`src/rtl/pc_sequencer.sv`:
```
// pc_sequencer: program-counter sequencer for a single-issue in-order front end.
// It keeps at most one instruction fetch outstanding, holds the fetched
// instruction until the decoder takes it, and applies resolved branch/jump
// redirects. A response that belongs to a squashed fetch is dropped in DRAIN.
module pc_sequencer #(
    parameter logic [31:0] RESET_PC = 32'h0000_0000
) (
    input  logic        clk,
    input  logic        rst_n,

    // Instruction memory fetch port
    output logic        imem_req,
    output logic [31:0] imem_addr,
    input  logic        imem_gnt,
    input  logic        imem_rvalid,
    input  logic [31:0] imem_rdata,

    // Decoder handoff
    output logic        instr_valid,
    output logic [31:0] instr,
    output logic [31:0] instr_pc,
    input  logic        dec_ready,

    // Branch resolution from execute
    input  logic        br_valid,
    input  logic        br_taken,
    input  logic [31:0] br_target,
    output logic        pc_sel,
    output logic        flush,
    output logic        misalign_err
);

    typedef enum logic [2:0] {
        S_IDLE  = 3'd0,
        S_FETCH = 3'd1,
        S_WAIT  = 3'd2,
        S_ISSUE = 3'd3,
        S_DRAIN = 3'd4
    } state_e;

    state_e      state_q, state_d;
    logic [31:0] pc_q, pc_d;
    logic [31:0] instr_q, instr_d;
    logic [31:0] instr_pc_q, instr_pc_d;
    logic        flush_q, flush_d;
    logic        misalign_q, misalign_d;

    logic        br_take;
    logic        br_aligned;
    logic        redirect;
    logic        redirect_act;
    logic [31:0] pc_plus4;

    // Classify the resolved branch: only a word-aligned taken target redirects.
    assign br_take      = br_valid && br_taken;
    assign br_aligned   = (br_target[1:0] == 2'b00);
    assign redirect     = br_take && br_aligned;
    // A redirect seen before the first fetch has started has nothing to steer.
    assign redirect_act = redirect && (state_q != S_IDLE);
    // Sequential increment wraps naturally at 2^32.
    assign pc_plus4     = pc_q + 32'd4;

    // Next-state, next-PC and capture logic.
    // NOTE: every signal gets a default at the top so no path can leave it
    // unassigned; that is what keeps this block free of inferred latches.
    always_comb begin
        state_d    = state_q;
        pc_d       = pc_q;
        instr_d    = instr_q;
        instr_pc_d = instr_pc_q;

        unique case (state_q)
            S_IDLE: begin
                state_d = S_FETCH;
            end
            S_FETCH: begin
                // Request stays up with a stable address until the memory grants.
                if (imem_gnt) begin
                    state_d = S_WAIT;
                end
            end
            S_WAIT: begin
                if (imem_rvalid) begin
                    instr_d    = imem_rdata;
                    instr_pc_d = pc_q;
                    pc_d       = pc_plus4;
                    state_d    = S_ISSUE;
                end
            end
            S_ISSUE: begin
                if (dec_ready) begin
                    state_d = S_FETCH;
                end
            end
            S_DRAIN: begin
                // Swallow the response of the squashed fetch.
                if (imem_rvalid) begin
                    state_d = S_FETCH;
                end
            end
            default: begin
                state_d = S_IDLE;
            end
        endcase

        // A redirect overrides normal sequencing. If a fetch is still in
        // flight (granted but not answered) its response must be drained.
        if (redirect_act) begin
            pc_d       = br_target;
            instr_d    = instr_q;
            instr_pc_d = instr_pc_q;
            unique case (state_q)
                S_FETCH: state_d = imem_gnt    ? S_DRAIN : S_FETCH;
                S_WAIT:  state_d = imem_rvalid ? S_FETCH : S_DRAIN;
                S_ISSUE: state_d = S_FETCH;
                // A redirect while draining keeps waiting for the stale
                // response unless it arrives in this very cycle.
                S_DRAIN: state_d = imem_rvalid ? S_FETCH : S_DRAIN;
                default: state_d = state_q;
            endcase
        end
    end

    // One-cycle status pulses, registered so they appear the cycle after the event.
    always_comb begin
        flush_d    = redirect_act;
        misalign_d = br_take && !br_aligned;
    end

    // State and datapath registers.
    // NOTE: sequential state uses non-blocking assignments so every register
    // samples the pre-edge value of every other register.
    // NOTE: the asynchronous reset clears the held instruction too, so the
    // decoder never sees stale data after reset.
    always_ff @(posedge clk or negedge rst_n) begin
        if (!rst_n) begin
            state_q    <= S_IDLE;
            pc_q       <= RESET_PC;
            instr_q    <= 32'h0000_0000;
            instr_pc_q <= 32'h0000_0000;
            flush_q    <= 1'b0;
            misalign_q <= 1'b0;
        end else begin
            state_q    <= state_d;
            pc_q       <= pc_d;
            instr_q    <= instr_d;
            instr_pc_q <= instr_pc_d;
            flush_q    <= flush_d;
            misalign_q <= misalign_d;
        end
    end

    // Outputs are decoded straight from registers, never from inputs,
    // except the next-PC mux select which must act in the same cycle.
    assign imem_req     = (state_q == S_FETCH);
    assign imem_addr    = pc_q;
    assign instr_valid  = (state_q == S_ISSUE);
    assign instr        = instr_q;
    assign instr_pc     = instr_pc_q;
    assign flush        = flush_q;
    assign misalign_err = misalign_q;
    assign pc_sel       = redirect;

    // Structural invariants of the handshake.
    property p_req_excl_valid;
        @(posedge clk) disable iff (!rst_n) !(imem_req && instr_valid);
    endproperty
    a_req_excl_valid: assert property (p_req_excl_valid);

    property p_flush_excl_misalign;
        @(posedge clk) disable iff (!rst_n) !(flush && misalign_err);
    endproperty
    a_flush_excl_misalign: assert property (p_flush_excl_misalign);

endmodule

```
`config.mk`:
```
export PLATFORM = asap7
export DESIGN_NAME = pc_sequencer
export DESIGN_NICKNAME = d
export VERILOG_FILES = /design/src/rtl/pc_sequencer.sv
export SDC_FILE = /design/constraint.sdc
export NUM_CORES = 1
export LEC_CHECK = 0
export ABC_CLOCK_PERIOD_IN_PS = 530
export BUFFER_PORTS_ARGS = -buffer_cell BUFx2_ASAP7_75t_R
export CORE_MARGIN = 0.75
export CORE_UTILIZATION = 45
export CORNER = TC
export CTS_CLUSTER_SIZE = 30
export DETAILED_ROUTE_END_ITERATION = 7
export GPL_TIMING_DRIVEN = 0
export PLACE_DENSITY = 0.72
export SETUP_SLACK_MARGIN = 5.0
export SLEW_MARGIN = 5
export SYNTH_ARGS = -nofsm -noshare
export SYNTH_HDL_FRONTEND = slang
export SYNTH_SLANG_ARGS = --single-unit
```
`constraint.sdc`:
```
# times in ps, capacitances in fF
create_clock -name clk -period 530 [get_ports clk]
set_input_delay 0 -clock clk [delete_from_list [all_inputs] [get_ports clk]]
set_output_delay 0 -clock clk [all_outputs]
set_load 1 [all_outputs]
```
`asap7_excerpts/config.mk`:
```
# From asap7/config.mk (excerpt)
# A value set with ?= is a default, which the design's own settings replace.
export DONT_USE_CELLS          = *x1p*_ASAP7* *xp*_ASAP7*
export DONT_USE_CELLS          += SDF* ICG*
export PLACE_DENSITY ?= 0.60
export MIN_ROUTING_LAYER       ?= M2
export MIN_CLK_ROUTING_LAYER   ?= M4
export MAX_ROUTING_LAYER       ?= M7
```
`asap7_excerpts/tech.lef`:
```
# From asap7/lef/asap7_tech_1x_201209.lef (excerpt)
LAYER M2
  TYPE ROUTING ;
  DIRECTION HORIZONTAL ;
  WIDTH 0.018 ;
  PITCH 0.045 0.036 ;
END M2
LAYER M3
  TYPE ROUTING ;
  DIRECTION VERTICAL ;
  PITCH 0.036 ;
  WIDTH 0.018 ;
END M3
LAYER M4
  TYPE ROUTING ;
  DIRECTION HORIZONTAL ;
  PITCH 0.048 ;
  WIDTH 0.024 ;
END M4
LAYER M5
  TYPE ROUTING ;
  DIRECTION VERTICAL ;
  PITCH 0.048 ;
  WIDTH 0.024 ;
END M5
LAYER M6
  TYPE ROUTING ;
  DIRECTION HORIZONTAL ;
  PITCH 0.064 ;
  WIDTH 0.032 ;
END M6
LAYER M7
  TYPE ROUTING ;
  DIRECTION VERTICAL ;
  PITCH 0.064 ;
  WIDTH 0.032 ;
  TYPE ROUTING ;
  DIRECTION VERTICAL ;
END M7
# From asap7/lef/asap7sc7p5t_28_R_1x_220121a.lef (excerpt)
SITE asap7sc7p5t
  CLASS CORE ;
  SIZE 0.054 BY 0.270 ;
END asap7sc7p5t
```
`asap7_excerpts/setRC.tcl`:
```
# From asap7/setRC.tcl (excerpt)
# kohm/um and fF/um, for estimates until the routed wires are extracted.
set_layer_rc -layer M2 -resistance 4.62311E-02 -capacitance 1.84542E-01
set_layer_rc -layer M3 -resistance 3.63251E-02 -capacitance 1.53955E-01
set_layer_rc -layer M4 -resistance 2.03083E-02 -capacitance 1.89434E-01
set_layer_rc -layer M5 -resistance 1.93005E-02 -capacitance 1.71593E-01
set_layer_rc -layer M6 -resistance 1.18619E-02 -capacitance 1.76146E-01
set_layer_rc -layer M7 -resistance 1.25311E-02 -capacitance 1.47030E-01
set_wire_rc -signal -resistance 3.23151E-02 -capacitance 1.73323E-01
set_wire_rc -clock -resistance 5.13971E-02 -capacitance 1.44549E-01
```
`asap7_excerpts/cells.lib`:
```
/* Excerpt of the cell library that the flow read, with its values unchanged. It holds, for a
   selection of cell families, the type with the most total area after synthesis of run 1. Some
   cells of the worst setup path after layout of run 1 are included. Delay tables are given for some
   arcs of that path, cut to the rows and columns near its slews and loads. Of an arc's conditions,
   only those that set its delay on the path are kept. Units and nominal conditions, the same in
   each file, are given once. Everything else is left out. */
/* asap7/lib/NLDM/asap7sc7p5t_AO_RVT_TT_nldm_211120.lib.gz */
library (asap7sc7p5t_AO_RVT_TT_nldm_211120) {
  delay_model : table_lookup;
  capacitive_load_unit (1,ff);
  leakage_power_unit : "1pW";
  time_unit : "1ps";
  voltage_unit : "1V";
  nom_temperature : 25;
  nom_voltage : 0.7;
  operating_conditions (PVT_0P7V_25C) {
    process : 1;
    temperature : 25;
    voltage : 0.7;
  }
  lu_table_template (delay_template_7x7_x1) {
    variable_1 : input_net_transition;
    variable_2 : total_output_net_capacitance;
  }
  cell (AO21x1_ASAP7_75t_R) {
    area : 0.08748;
    leakage_power () {
      value : 121.333;
    }
    pin (Y) {
      direction : output;
      function : "(A1 * A2) + (B)";
      timing () {
        related_pin : "B";
        timing_sense : positive_unate;
        timing_type : combinational;
        when : "(!A1 * A2)";
        cell_fall (delay_template_7x7_x1) {
          index_1 ("5, 10, 20");
          index_2 ("0.72, 1.44, 2.88");
          values ( \
            "20.81, 23.8612, 29.1279", \
            "22.0584, 25.1099, 30.3734", \
            "24.6174, 27.6486, 32.9208" \
          );
        }
      }
    }
    pin (A1) {
      direction : input;
      capacitance : 0.556025;
    }
    pin (A2) {
      direction : input;
      capacitance : 0.57002;
    }
    pin (B) {
      direction : input;
      capacitance : 0.570737;
    }
  }
}
/* asap7/lib/NLDM/asap7sc7p5t_INVBUF_RVT_TT_nldm_220122.lib.gz */
library (asap7sc7p5t_INVBUF_RVT_TT_nldm_211120) {
  lu_table_template (delay_template_7x7_x1) {
    variable_1 : input_net_transition;
    variable_2 : total_output_net_capacitance;
  }
  cell (INVx2_ASAP7_75t_R) {
    area : 0.05832;
    pin (Y) {
      direction : output;
      function : "!A";
      timing () {
        related_pin : "A";
        timing_sense : negative_unate;
        timing_type : combinational;
        cell_rise (delay_template_7x7_x1) {
          index_1 ("20, 40");
          index_2 ("5.76, 11.52");
          values ( \
            "20.7805, 32.1129", \
            "27.8112, 39.6002" \
          );
        }
      }
    }
    pin (A) {
      direction : input;
      capacitance : 1.19281;
    }
  }
}
/* asap7/lib/NLDM/asap7sc7p5t_SEQ_RVT_TT_nldm_220123.lib */
library (asap7sc7p5t_SEQ_RVT_TT_nldm_220123) {
  lu_table_template (delay_template_7x7) {
    variable_1 : input_net_transition;
    variable_2 : total_output_net_capacitance;
  }
  cell (DFFASRHQNx1_ASAP7_75t_R) {
    area : 0.37908;
    leakage_power () {
      value : 288.555;
    }
    pin (QN) {
      direction : output;
      function : "IQN";
      timing () {
        related_pin : "CLK";
        timing_sense : non_unate;
        timing_type : rising_edge;
        cell_fall (delay_template_7x7) {
          index_1 ("20, 40");
          index_2 ("1.44, 2.88, 5.76");
          values ( \
            "63.2169, 72.3062, 85.7377", \
            "68.8819, 77.9739, 91.4094" \
          );
        }
      }
    }
    pin (CLK) {
      direction : input;
      capacitance : 0.462899;
    }
    pin (D) {
      direction : input;
      capacitance : 0.561679;
    }
    pin (RESETN) {
      direction : input;
      capacitance : 0.73979;
    }
    pin (SETN) {
      direction : input;
      capacitance : 1.07945;
    }
    ff (IQN,IQNN) {
      clear : "!SETN";
      clocked_on : "CLK";
      next_state : "!D";
      preset : "!RESETN";
    }
  }
}
/* asap7/lib/NLDM/asap7sc7p5t_SIMPLE_RVT_TT_nldm_211120.lib.gz */
library (asap7sc7p5t_SIMPLE_RVT_TT_nldm_211120) {
  lu_table_template (delay_template_7x7_x1) {
    variable_1 : input_net_transition;
    variable_2 : total_output_net_capacitance;
  }
  cell (AND2x2_ASAP7_75t_R) {
    area : 0.08748;
    leakage_power () {
      value : 149.786;
    }
    pin (Y) {
      direction : output;
      function : "(A * B)";
      timing () {
        related_pin : "B";
        timing_sense : positive_unate;
        timing_type : combinational;
        cell_fall (delay_template_7x7_x1) {
          index_1 ("10, 20, 40");
          index_2 ("1.44, 2.88");
          values ( \
            "20.6979, 23.8095", \
            "24.3725, 27.4639", \
            "30.8326, 34.0313" \
          );
        }
      }
    }
    pin (A) {
      direction : input;
      capacitance : 0.483326;
    }
    pin (B) {
      direction : input;
      capacitance : 0.526322;
    }
  }
  cell (NOR2x2_ASAP7_75t_R) {
    area : 0.1458;
    pin (Y) {
      direction : output;
      function : "(!A * !B)";
      timing () {
        related_pin : "A";
        timing_sense : negative_unate;
        timing_type : combinational;
        cell_fall (delay_template_7x7_x1) {
          index_1 ("40, 80, 160");
          index_2 ("5.76, 11.52");
          values ( \
            "27.9938, 37.7915", \
            "37.7358, 50.7992", \
            "51.1371, 69.0059" \
          );
        }
      }
    }
    pin (A) {
      direction : input;
      capacitance : 1.93079;
    }
    pin (B) {
      direction : input;
      capacitance : 2.05083;
    }
  }
}
```
# Cells and area after synthesis of run 1, for the excerpt's cell types
# cell count area_um2
set synth_cells_by_type {}
lappend synth_cells_by_type {DFFASRHQNx1 97 36.771}
lappend synth_cells_by_type {AO21x1 58 5.074}
lappend synth_cells_by_type {AND2x2 56 4.899}
lappend synth_cells_by_type {NOR2x2 1 0.146}
lappend synth_cells_by_type {INVx2 2 0.117}
lappend synth_cells_by_type {{other types (22)} 311 26.054}
lappend synth_cells_by_type {{all cells} 525 73.060}

# Slew, load and delay along the final worst setup path of run 1
# Loads are pin plus wire capacitance. Wire resistance can move a delay away from a plain table lookup.
dict set report layout_launch {
  path_type {reg2reg}
  launch_clock_arrival_ps 65.3
}
# cell pins edge_in_out input_wire_delay_ps input_slew_ps output_load_fF cell_delay_ps
set layout_path_arcs {}
lappend layout_path_arcs {DFFASRHQNx1 {CLK to QN} {rise to fall} 0.0 27.1 1.56 65.9}
lappend layout_path_arcs {BUFx2 {A to Y} {fall to fall} 0.0 28.6 7.08 36.6}
lappend layout_path_arcs {AND3x1 {A to Y} {fall to fall} 1.1 30.2 1.36 23.7}
lappend layout_path_arcs {OR3x1 {C to Y} {fall to fall} 0.1 13.5 3.31 40.6}
lappend layout_path_arcs {INVx2 {A to Y} {fall to rise} 0.6 30.3 8.68 29.3}
lappend layout_path_arcs {NOR2x2 {A to Y} {rise to fall} 1.7 45.6 7.46 32.0}
lappend layout_path_arcs {BUFx2 {A to Y} {fall to fall} 1.2 38.1 6.75 39.3}
lappend layout_path_arcs {AND2x2 {B to Y} {fall to fall} 1.3 29.3 0.67 25.7}
lappend layout_path_arcs {BUFx2 {A to Y} {fall to fall} 0.1 7.8 0.92 18.3}
lappend layout_path_arcs {AO21x1 {B to Y} {fall to fall} 0.1 7.8 0.62 21.1}
dict set report layout_capture {
  arrival_ps 403.9
  required_time_ps 591.2
  slack_ps 187.3
}

==> impl_results.md, run 1 <==
* Share of cells above drive strength 1 at 0.5319
* Crit path required time at between 500 and 600 ps
* Die width at around 14 um
* Worst setup SP type: register
* Clk buf depth at 2
* Clock period minus worst slack at 342.7 ps
* Pin count of the biggest net entering global routing at 45
* Setup TNS at 0 ps
* Gate Count Post-Synth at between 500 and 600
* GRT overflow at 0
* Final Util at 0.6845
* Vias per inst at around 6
* Nets at around 1,100
* Dominant cells by area after synthesis: DFFASRHQNx1 50%, AO21x1 6.9%, AND2x2 6.7%
* Clock transition at path regs at roughly 28 ps
* Maximum clock rate at slightly below 3000 MHz
* Outcome: completed
* Row count at 46
* Via count at roughly 6,600
* Critical path class: reg2reg
* Max-slew violation count at 0
* M3 routed WL at slightly below 1000 um
* Vias in the first global route at between 6,000 and 7,000
* Fin Hold WS at approximately 3.1 ps
* CP max FO at 10
* Final Routed Wirelength at approximately 1900 um
* TritonCTS Buffers at 9
* CP arrival at 404 ps
* Most common cell after layout, fill and taps aside: BUFx2
* Endpoint class of the critical path: register
* Synth Register Bits at 97
* Die ar. at a little over 200 um^2
* Clock skew at 5.423 ps
* Number of max-cap violations at 0
* Tot GR Track Use at 0.1162
* CP max stage delay at about 66 ps
* Vert. Die Dim at ~14 um
* Slowest CP cell: DFFASRHQNx1
* VDD IR-drop max at roughly 2500 uV
* Sequential area share after synthesis at 0.5033
* ANT nets after route at 0
* Port Buffer Count at between 150 and 200
* DRC violations left at 0
* Clock sinks at 97
* Htree depth at 3
* Most frequent cells in the layout: 377 x BUFx2, 98 x INVx1, 97 x DFFASRHQNx1, 97 x TIEHIx1, 58 x AO21x1
* Area growth syn-to-layout at 47.66%
* M4 routed WL at between 200 and 250 um
* Post-synth cell types at 27
* Synth Warn # at 1
* Resize count post-CTS at 0
* Hpwl dp at between 1000 and 1500 um
* Core area at 157.6 um^2
* # setup viols final at 0
* Final Cell Area at 107.9 um^2
* Clock Latency Late Sink at between 60 and 70 ps
* Final period utilization at 0.6467
* CP cell instances: BUFx2 > AND3x1 > OR3x1 > INVx2 > NOR2x2 > BUFx2 > AND2x2 > BUFx2 > AO21x1
* Synth area leader: DFFASRHQNx1
* Starting density of the core at 0.4635
* Ys flop type: DFFASRHQNx1
* Initial detailed-routing violation count at 132
* Syn Std Cell Area at around 73 um^2
* Top cell by count, worst path: BUFx2
* Depth of the worst register-to-register path at 9
* Pwr Density at around 9400 nW/um^2
* RSZ-0062 raised after global routing: no
* Setup WS pre-CTS at around 210 ps
* Clk root buf: BUFx4
* FFs w/ async S/R, synth at 1.000
* Routed length on M2 at 638 um
* I/O Pins at about 170
* First-pass GRT wire length at roughly 3000 um
* Ant. Diodes at 0
* Final hold vios at 0
* DP Area at between 90 and 100 um^2
* CTS tree: done
* DRT Pass-1 Iters at 4
* Leak pwr at between 80 and 90 nW
* Routed length per placed instance at 1.771 um
* Worst min path class: in2async
* RePlAce Congestion at around 0.57
* Final Worst Setup Slack at between 150 and 200 ps
* Max-slew headroom at 0.6143
* Syn avg cell area at 0.1392 um^2
* Worst slew pin tran at approximately 120 ps
* Post-synth top area share at 0.5033
worst max-delay path, delay by kind of cell (launching register included):
| family | cells | cell delay, ps |
|---|---|---|
| AOI/OAI and AO/OA | 1 | 21 |
| buffers and inverters | 4 | 123 |
| and+or+nand+nor | 4 | 122 |
| DFF | 1 | 66 |
stage by stage:
stage          instances  power, mW
5_1_grt             1079      1.050
2_1_floorplan        624     0.6959
6_report            1079      1.014
4_1_cts             1067      1.010
3_5_place_dp         885     0.8590
3_3_place_gp         883     0.8516
path summary, 6_finish.rpt:
kind | to | from | slack [ps]
worst max-delay path | instr[7]$_DFFE_PN0P_ | state_q[2]$_DFFE_PN0P_ | 187
worst min-delay path | state_q[0]$_DFFE_PN0P_ | rst_n | 3
worst max register to register | instr[7]$_DFFE_PN0P_ | state_q[2]$_DFFE_PN0P_ | 187
worst min register to register | instr[27]$_DFFE_PN0P_ | instr[27]$_DFFE_PN0P_ | 69
max in group asynchronous | instr[17]$_DFFE_PN0P_ | rst_n | 399
min in group clk | imem_addr[25]$_DFFE_PN0P_ | br_target[25] | 4
per-layer routing:
metal,part of all wire,vias to the layer above,track usage
M3,0.51,498,0.2478
M4,0.12,101,0.02385
M1,-,2497,-
M6,0,0,0
M5,0.039,0,0.03371
M7,0,-,0
M2,0.33,3545,0.2613
power by group:
| part | switching, mW | total, mW | internal (mW) |
|---|---|---|---|
| registers | 0.0512 | 0.398 | 0.347 |
| clock network | 0.0687 | 0.129 | 0.0601 |
| logic | 0.224 | 0.487 | 0.262 |
cells in the mapped netlist, types with 2 or more instances:
master	n
INVx1	98
DFFASRHQNx1	97
AO21x1	58
AND2x2	56
OR3x1	43
OA21x2	39
BUFx2	31
OR4x1	24
XNOR2x2	16
OR5x1	14
OR2x2	9
XNOR2x1	8
AND3x1	7
NAND2x1	5
OAI21x1	5
BUFx6f	2
INVx2	2
OA211x2	2
cell type report:
| class | count | area, um^2 |
|---|---|---|
| Buffer | 34 | 2.639 |
| Clock buffer | 14 | 1.720 |
| Clock inverter | 1 | 0.08748 |
| Fill cell | 804 | 49.73 |
| Inverter | 100 | 4.403 |
| Multi-Input combinational cell | 292 | 29.16 |
| Sequential cell | 97 | 36.77 |
| Tap cell | 92 | 2.683 |
| Tie cell | 101 | 4.418 |
| Timing Repair Buffer | 348 | 26.00 |
repair_timing:
action | in CTS | in global routing
setup buffers | 0 | 0
hold buffers | 167 | 12
setup endpoints to repair | 0 | 0
endpoints found under the hold margin | 118 | 12
logic make-up after synthesis:
kind of cell	after synthesis	share of synthesized area
compound gates	107	0.1403
xor+xnor	24	0.05428
fa+ha+maj	1	0.001796
buf+inv	134	0.09639
flops	97	0.5033
other cells	2	0.001197
simple gates	160	0.2028
flip-flops by register name, indices dropped and copies added, names as in the netlist:
name,cells
instr,32
imem_addr,30
instr_pc,30
state_q,3
flush,1
misalign_err,1
Note: power is estimated with default switching activity, not from simulation.
==> inputs of run 2 (changes only) <==
--- a/config.mk
+++ b/config.mk
@@ -5,7 +5,7 @@
 export SDC_FILE = /design/constraint.sdc
 export NUM_CORES = 1
 export LEC_CHECK = 0
-export ABC_CLOCK_PERIOD_IN_PS = 530
+export ABC_CLOCK_PERIOD_IN_PS = 340
 export BUFFER_PORTS_ARGS = -buffer_cell BUFx2_ASAP7_75t_R
 export CORE_MARGIN = 0.75
 export CORE_UTILIZATION = 45
==> constraint.sdc (replaced) <==
# times in ps, capacitances in fF
create_clock -name clk -period 340 [get_ports clk]
set_input_delay 0 -clock clk [delete_from_list [all_inputs] [get_ports clk]]
set_output_delay 0 -clock clk [all_outputs]
set_load 1 [all_outputs]
==> run 2 against run 1 <==
  * First-iteration DRC count rose by 6.1%
  * Cell count grew 0.19%
  * Combinational power up 57%
  * Sequential share of layout area decreased by 0.060 points
  * Highest routed layer unchanged
  * Wire length rose by 0.68%
  * Critical path depth down 1
  * Non-clock buffer count grew 2
  * Global-route usage about the same
  * Critical path type unchanged
  * Register-to-register slack lost 170 ps
  * Critical endpoint is now instr[28]$_DFFE_PN0P_
  * Final area grew 0.18%
  * Largest power group unchanged
  * Clock skew rose by 0.16 ps
==> impl_results.md, run 2 (synthesis results as in run 1) <==
* Row count at 46 (unchanged)
* Vias in the first global route at 6,330 (+0.32%)
* Vert. Die Dim at 14.24 um (unchanged)
* RePlAce Congestion at 0.5720 (unchanged)
* CP arrival at 369 ps (-35 ps)
* DRC violations left at 0 (unchanged)
* Maximum clock rate at 3102 MHz (+6.3%)
* GRT overflow at 0 (unchanged)
* VDD IR-drop max at 3983 uV (+56%)
* Outcome: completed
* Clock sinks at 97 (unchanged)
* Number of flip-flops in the largest register at 32 (unchanged)
* Clock transition at path regs at 27 ps (about the same)
* Beginning of the critical path: state_q[2]$_DFFE_PN0P_
* Crit path required time at 387 ps (-204 ps)
* Critical Path Sink: instr[28]$_DFFE_PN0P_
* Endpoint class of the critical path: register
* Clk root buf: BUFx4
* Hpwl dp at 1317 um (unchanged)
* Pwr Density at 14,660 nW/um^2 (+56%)
* Critical path class: reg2reg
* Die width at 14.24 um (unchanged)
* Final Routed Wirelength at 1924 um (+0.68%)
* Max-slew headroom at 0.6310 (+0.01670)
* Clk buf depth at 2 (unchanged)
* Htree depth at 3 (unchanged)
* Core area at 157.6 um^2 (unchanged)
* Worst min path class: in2reg
* Reg2reg end: instr[28]$_DFFE_PN0P_
* Depth of the worst register-to-register path at 8 (-1)
* Clock period minus worst slack at 322.4 ps (-20.37 ps)
* Share of cells above drive strength 1 at 0.5329 (+0.0009466)
* P_int at 1.046 mW (+56%)
* Ant. Diodes at 0 (unchanged)
* Final period utilization at 0.9481 (+0.3015)
* Starting density of the core at 0.4635 (unchanged)
* Vias per inst at 6.208 (+0.87%)
* CTS tree: done
* Area growth syn-to-layout at 47.92%
* Nets at 1,056 (+0.19%)
* Fill count at 797 (-0.87%)
* R2R setup slack at 18 ps (-170 ps)
* Most frequent cells in the layout: 377 x BUFx2, 98 x INVx1, 97 x DFFASRHQNx1, 97 x TIEHIx1, 58 x AO21x1
* # setup viols final at 0 (unchanged)
* CP max FO at 10 (unchanged)
* Switching Fraction at 0.3396 (about the same)
* Seq pwr share at 0.391 (-0.002)
* Leak pwr at 81.78 nW (about the same)
* Setup TNS at 0 ps (unchanged)
* Worst setup SP type: register
* Routed length per placed instance at 1.780 um (+0.49%)
* Via count at 6,711 (+1.1%)
* Pin count of the biggest net entering global routing at 45 (unchanged)
* Clock Latency Late Sink at 66 ps (about the same)
* Comb power frac at 0.482 (+0.002)
* Fin Hold WS at 3.366 ps (+0.2763 ps)
* Tot GR Track Use at 0.1167 (+0.0004998)
* Setup WS pre-CTS at 21.53 ps (-190.0 ps)
* Worst r2r src: state_q[2]$_DFFE_PN0P_
* Clock group share of total power at 0.127 (about the same)
* Die ar. at 202.8 um^2 (unchanged)
* Clock skew at 5.578 ps (+0.1553 ps)
* I/O Pins at 172 (unchanged)
* DRT Pass-1 Iters at 4 (unchanged)
* Max-slew violation count at 0 (unchanged)
* Port Buffer Count at 167 (unchanged)
* Initial detailed-routing violation count at 140 (+6.1%)
* First-pass GRT wire length at 2981 um (+0.47%)
* RSZ-0062 raised after global routing: no
* Final hold vios at 0 (unchanged)
* Most common cell after layout, fill and taps aside: BUFx2
* ANT nets after route at 0 (unchanged)
* Tot Pwr at 1.585 mW (+56%)
* Final Worst Setup Slack at 17.64 ps (-169.6 ps)
* Number of max-cap violations at 0 (unchanged)
* P_sw at 0.5381 mW (+56%)
* Worst slew pin tran at 118.1 ps (-5.344 ps)
* TritonCTS Buffers at 9 (unchanged)
==> run 2: changes by cell type in the layout (fill, tap and decap cells not counted), sizes merged <==
cell and delta:
BUF +2
==> run 2: per-stage QoR <==
stage	std cells	util	area, um^2
2_1_floorplan	624	-	77.39
3_3_place_gp	883	0.5853	92.25
3_5_place_dp	885	0.5902	93.02
4_1_cts	1067	0.6789	107.0
5_1_grt	1081	0.6857	108.1
6_report	1081	0.6857	108.1
==> run 2: worst max-delay path: stages, from the launching register on <==
cell,delay [ps]
DFFASRHQNx1,64
BUFx2,36
AND3x1,34
OR3x1,31
INVx3,22
NOR2x2,28
BUFx2,39
AND2x2,27
AO21x1,17
==> run 2: power groups by stage <==
stage | Combinational [mW] | Clock, mW | Sequential (mW)
2_1_floorplan | 0.466 | 0 | 0.619
3_3_place_gp | 0.698 | 0 | 0.629
3_5_place_dp | 0.708 | 0 | 0.631
4_1_cts | 0.751 | 0.204 | 0.620
5_1_grt | 0.801 | 0.214 | 0.627
6_report | 0.764 | 0.201 | 0.619
==> run 2: routing by layer <==
metal / GRT usage / routed length, um
M2: 0.2623 / 635
M3: 0.2497 / 972
M4: 0.02305 / 237
M5: 0.03392 / 79
M6: 0 / 0
M7: 0 / 0
==> run 2: worst min-delay path by stage <==
| stage | from | endpoint | slack [ps] | cells after the start |
|---|---|---|---|---|
| final | br_target[25] | imem_addr[25]$_DFFE_PN0P_ | 3 | 5 |
| after global routing | imem_rdata[20] | instr[20]$_DFFE_PN0P_ | 0.1 | 5 |
| after CTS | br_target[13] | imem_addr[13]$_DFFE_PN0P_ | 0.0004 | 5 |
| after detailed placement | rst_n | state_q[0]$_DFFE_PN0P_ | 10 | 1 |
| after global placement | br_valid | misalign_err$_DFF_PN0_ | 21 | 2 |
| after floorplan | rst_n | flush$_DFF_PN0_ | -21 | 0 |
==> run 2: layout make-up <==
type                       instances  area [um^2]  area share
clock inverter                     1      0.08748   0.0008095
tap                               92        2.683     0.02482
inverter                         100        4.418     0.04088
clock buffer                      14        1.720     0.01592
sequential                        97        36.77      0.3403
tie                              101        4.418     0.04088
multi-input combinational        292        29.16      0.2698
buffer                            34        2.639     0.02442
timing repair buffer             350        26.17      0.2422
==> run 2: timing repair <==
action	in CTS	in global routing
endpoints found under the hold margin	118	12
setup buffers	0	2
hold buffers	167	12
resized for setup	0	1
endpoints found under the setup margin	0	24
==> inputs of run 3 (changes only) <==
--- a/config.mk
+++ b/config.mk
@@ -14,6 +14,7 @@
 export DETAILED_ROUTE_END_ITERATION = 7
 export GPL_TIMING_DRIVEN = 0
 export PLACE_DENSITY = 0.72
+export RECOVER_POWER = 100
 export SETUP_SLACK_MARGIN = 5.0
 export SLEW_MARGIN = 5
 export SYNTH_ARGS = -nofsm -noshare
==> run 3 against run 2 <==
  * Clock power about the same
  * Cell count unchanged
  * Clock skew decreased by 0.15 ps
  * Setup slack worse by 8.6 ps
  * Critical path depth down 2
  * Sequential cell count stayed put
  * Register-to-register slack worse by 9 ps
  * Clock-buffer cell count unchanged
  * First-iteration DRC count is 24% lower
  * Critical path type unchanged
  * Largest power group unchanged
  * Highest routed layer unchanged
==> impl_results.md, run 3 (synthesis results as in run 1) <==
* Initial detailed-routing violation count at 107 (-24%)
* Worst slew pin tran at 195.2 ps (+77.10 ps)
* Hpwl dp at 1317 um (unchanged)
* Share of cells above drive strength 1 at 0.5319 (-0.001011)
* DRC violations left at 0 (unchanged)
* Vert. Die Dim at 14.24 um (unchanged)
* Sequential Area at 36.77 um^2 (unchanged)
* Clk buf depth at 2 (unchanged)
* Clock Latency Late Sink at 66 ps (about the same)
* Final hold vios at 0 (unchanged)
* Endpoint class of the critical path: register
* Setup WS pre-CTS at 21.53 ps (unchanged)
* Nets at 1,056 (unchanged)
* First-pass GRT wire length at 2981 um (unchanged)
* Worst min path class: in2async
* # setup viols final at 0 (unchanged)
* Vias per inst at 6.179 (-0.46%)
* Outcome: completed
* CTS tree: done
* Most common cell after layout, fill and taps aside: BUFx2
* Port Buffer Count at 167 (unchanged)
* Ant. Diodes at 0 (unchanged)
* Depth of the worst register-to-register path at 6 (-2)
* Number of flip-flops in the largest register at 32 (unchanged)
* Clock sinks at 97 (unchanged)
* Leak pwr at 80.14 nW (-2.0%)
* Starting density of the core at 0.4635 (unchanged)
* Pwr Density at 14,710 nW/um^2 (+0.31%)
* P_int at 1.042 mW (-0.46%)
* Delay-heaviest family, CP: simple AND/OR/NAND/NOR gates
* Seq pwr share at 0.392 (about the same)
* Final Routed Wirelength at 1927 um (+0.16%)
* DP Area at 93.02 um^2 (unchanged)
* Final Cell Area at 107.3 um^2 (-0.74%)
* Tot GR Track Use at 0.1167 (unchanged)
* Maximum clock rate at 3021 MHz (-2.6%)
* DRT Pass-1 Iters at 4 (unchanged)
* P_sw at 0.5360 mW (-0.39%)
* Vias in the first global route at 6,330 (unchanged)
* Final Worst Setup Slack at 9.018 ps (-8.621 ps)
* Pin count of the biggest net entering global routing at 45 (unchanged)
* Final period utilization at 0.9735 (+0.02536)
* Htree depth at 3 (unchanged)
* Most frequent cells in the layout: 383 x BUFx2, 99 x INVx1, 97 x DFFASRHQNx1, 97 x TIEHIx1, 58 x AO21x1
* Switching Fraction at 0.3397 (about the same)
* Multi-input gate area at 29.16 um^2 (unchanged)
* Max-slew headroom at 0.3901 (-0.2409)
* Via count at 6,680 (-0.46%)
* I/O Pins at 172 (unchanged)
* Area growth syn-to-layout at 46.82%
* Clock period minus worst slack at 331.0 ps (+8.621 ps)
* Die width at 14.24 um (unchanged)
* TritonCTS Buffers at 9 (unchanged)
* CP Buf/Inv Count at 1 (-2)
* Max-slew violation count at 0 (unchanged)
* Fill count at 802 (+0.63%)
* Die ar. at 202.8 um^2 (unchanged)
* CP max FO at 9 (-1)
* Setup TNS at 0 ps (unchanged)
* GRT overflow at 0 (unchanged)
* Clk root buf: BUFx4
* Routed length per placed instance at 1.783 um (+0.16%)
* Slowest CP cell: DFFASRHQNx1
* RePlAce Congestion at 0.5720 (unchanged)
* Clock group share of total power at 0.127 (about the same)
* Top cell by count, worst path: OR4x1
* RSZ-0062 raised after global routing: no
* CP cell instances: OR4x1 > OR4x1 > BUFx2 > OR5x1 > XNOR2x1 > OA21x2
* Number of cells on the critical path at 6 (-2)
* Fin Hold WS at 1.720 ps (-1.646 ps)
* Number of max-cap violations at 0 (unchanged)
* Critical path class: reg2reg
* CP max stage delay at 85 ps (+21 ps)
* VDD IR-drop max at 3968 uV (-0.37%)
* ANT nets after route at 0 (unchanged)
* Core area at 157.6 um^2 (unchanged)
* Row count at 46 (unchanged)
* Worst setup SP type: register
* Clock skew at 5.427 ps (-0.1516 ps)
* Crit path required time at 388 ps (about the same)
* Comb power frac at 0.481 (about the same)
* CP arrival at 379 ps (+10 ps)
* Clock transition at path regs at 29 ps (about the same)
[run 3: layout make-up]
cell class                 instances  area share
clock inverter                     1   0.0008156
tap                               92     0.02501
tie                              101     0.04119
multi-input combinational        292      0.2719
timing repair buffer             350      0.2381
sequential                        97      0.3428
clock buffer                      14     0.01604
buffer                            34     0.02311
inverter                         100     0.04105
[run 3: tightest hold or removal path: stages]
cell	delay (ps)
BUFx2	13
BUFx2	15
BUFx2	16
BUFx2	16
BUFx2	47
[run 3: power by group through the flow]
stage / Clock, mW / Combinational (mW) / Sequential (mW)
detailed placement: 0 / 0.708 / 0.631
CTS: 0.204 / 0.751 / 0.620
global placement: 0 / 0.698 / 0.629
global route: 0.214 / 0.795 / 0.626
finish: 0.200 / 0.759 / 0.619
floorplan: 0 / 0.466 / 0.619
[run 3: worst paths after layout]
path                                          start  slack, ps                         to
min                                           rst_n          2     state_q[0]$_DFFE_PN0P_
max reg2reg                imem_addr[8]$_DFFE_PN0P_          9  imem_addr[24]$_DFFE_PN0P_
max                        imem_addr[8]$_DFFE_PN0P_          9  imem_addr[24]$_DFFE_PN0P_
min in group clk                      br_target[25]          4  imem_addr[25]$_DFFE_PN0P_
max in group asynchronous                     rst_n         95      instr[17]$_DFFE_PN0P_
min reg2reg                   instr[27]$_DFFE_PN0P_         69      instr[27]$_DFFE_PN0P_
[run 3: routing by layer]
layer  routed length (um)  up-vias  global-route usage
M7                      0        -                   0
M6                      0        0                   0
M5                     77        0             0.03392
M4                    233      100             0.02305
M3                    972      515              0.2497
M2                    643     3565              0.2623
M1                      -     2500                   -
[run 3: timing repair]
item                                    CTS  global route
endpoints found under the setup margin    0            24
hold buffers                            167            12
setup buffers                             0             2
endpoints found under the hold margin   118            12
gates resized for setup                   0             1
[run 3: per-stage QoR]
stage | utilization | std cells | power [mW]
after floorplan | - | 624 | 1.085
after global placement | 0.5853 | 883 | 1.328
after detailed placement | 0.5902 | 885 | 1.339
after CTS | 0.6789 | 1067 | 1.574
after global routing | 0.6806 | 1081 | 1.636
final | 0.6806 | 1081 | 1.578
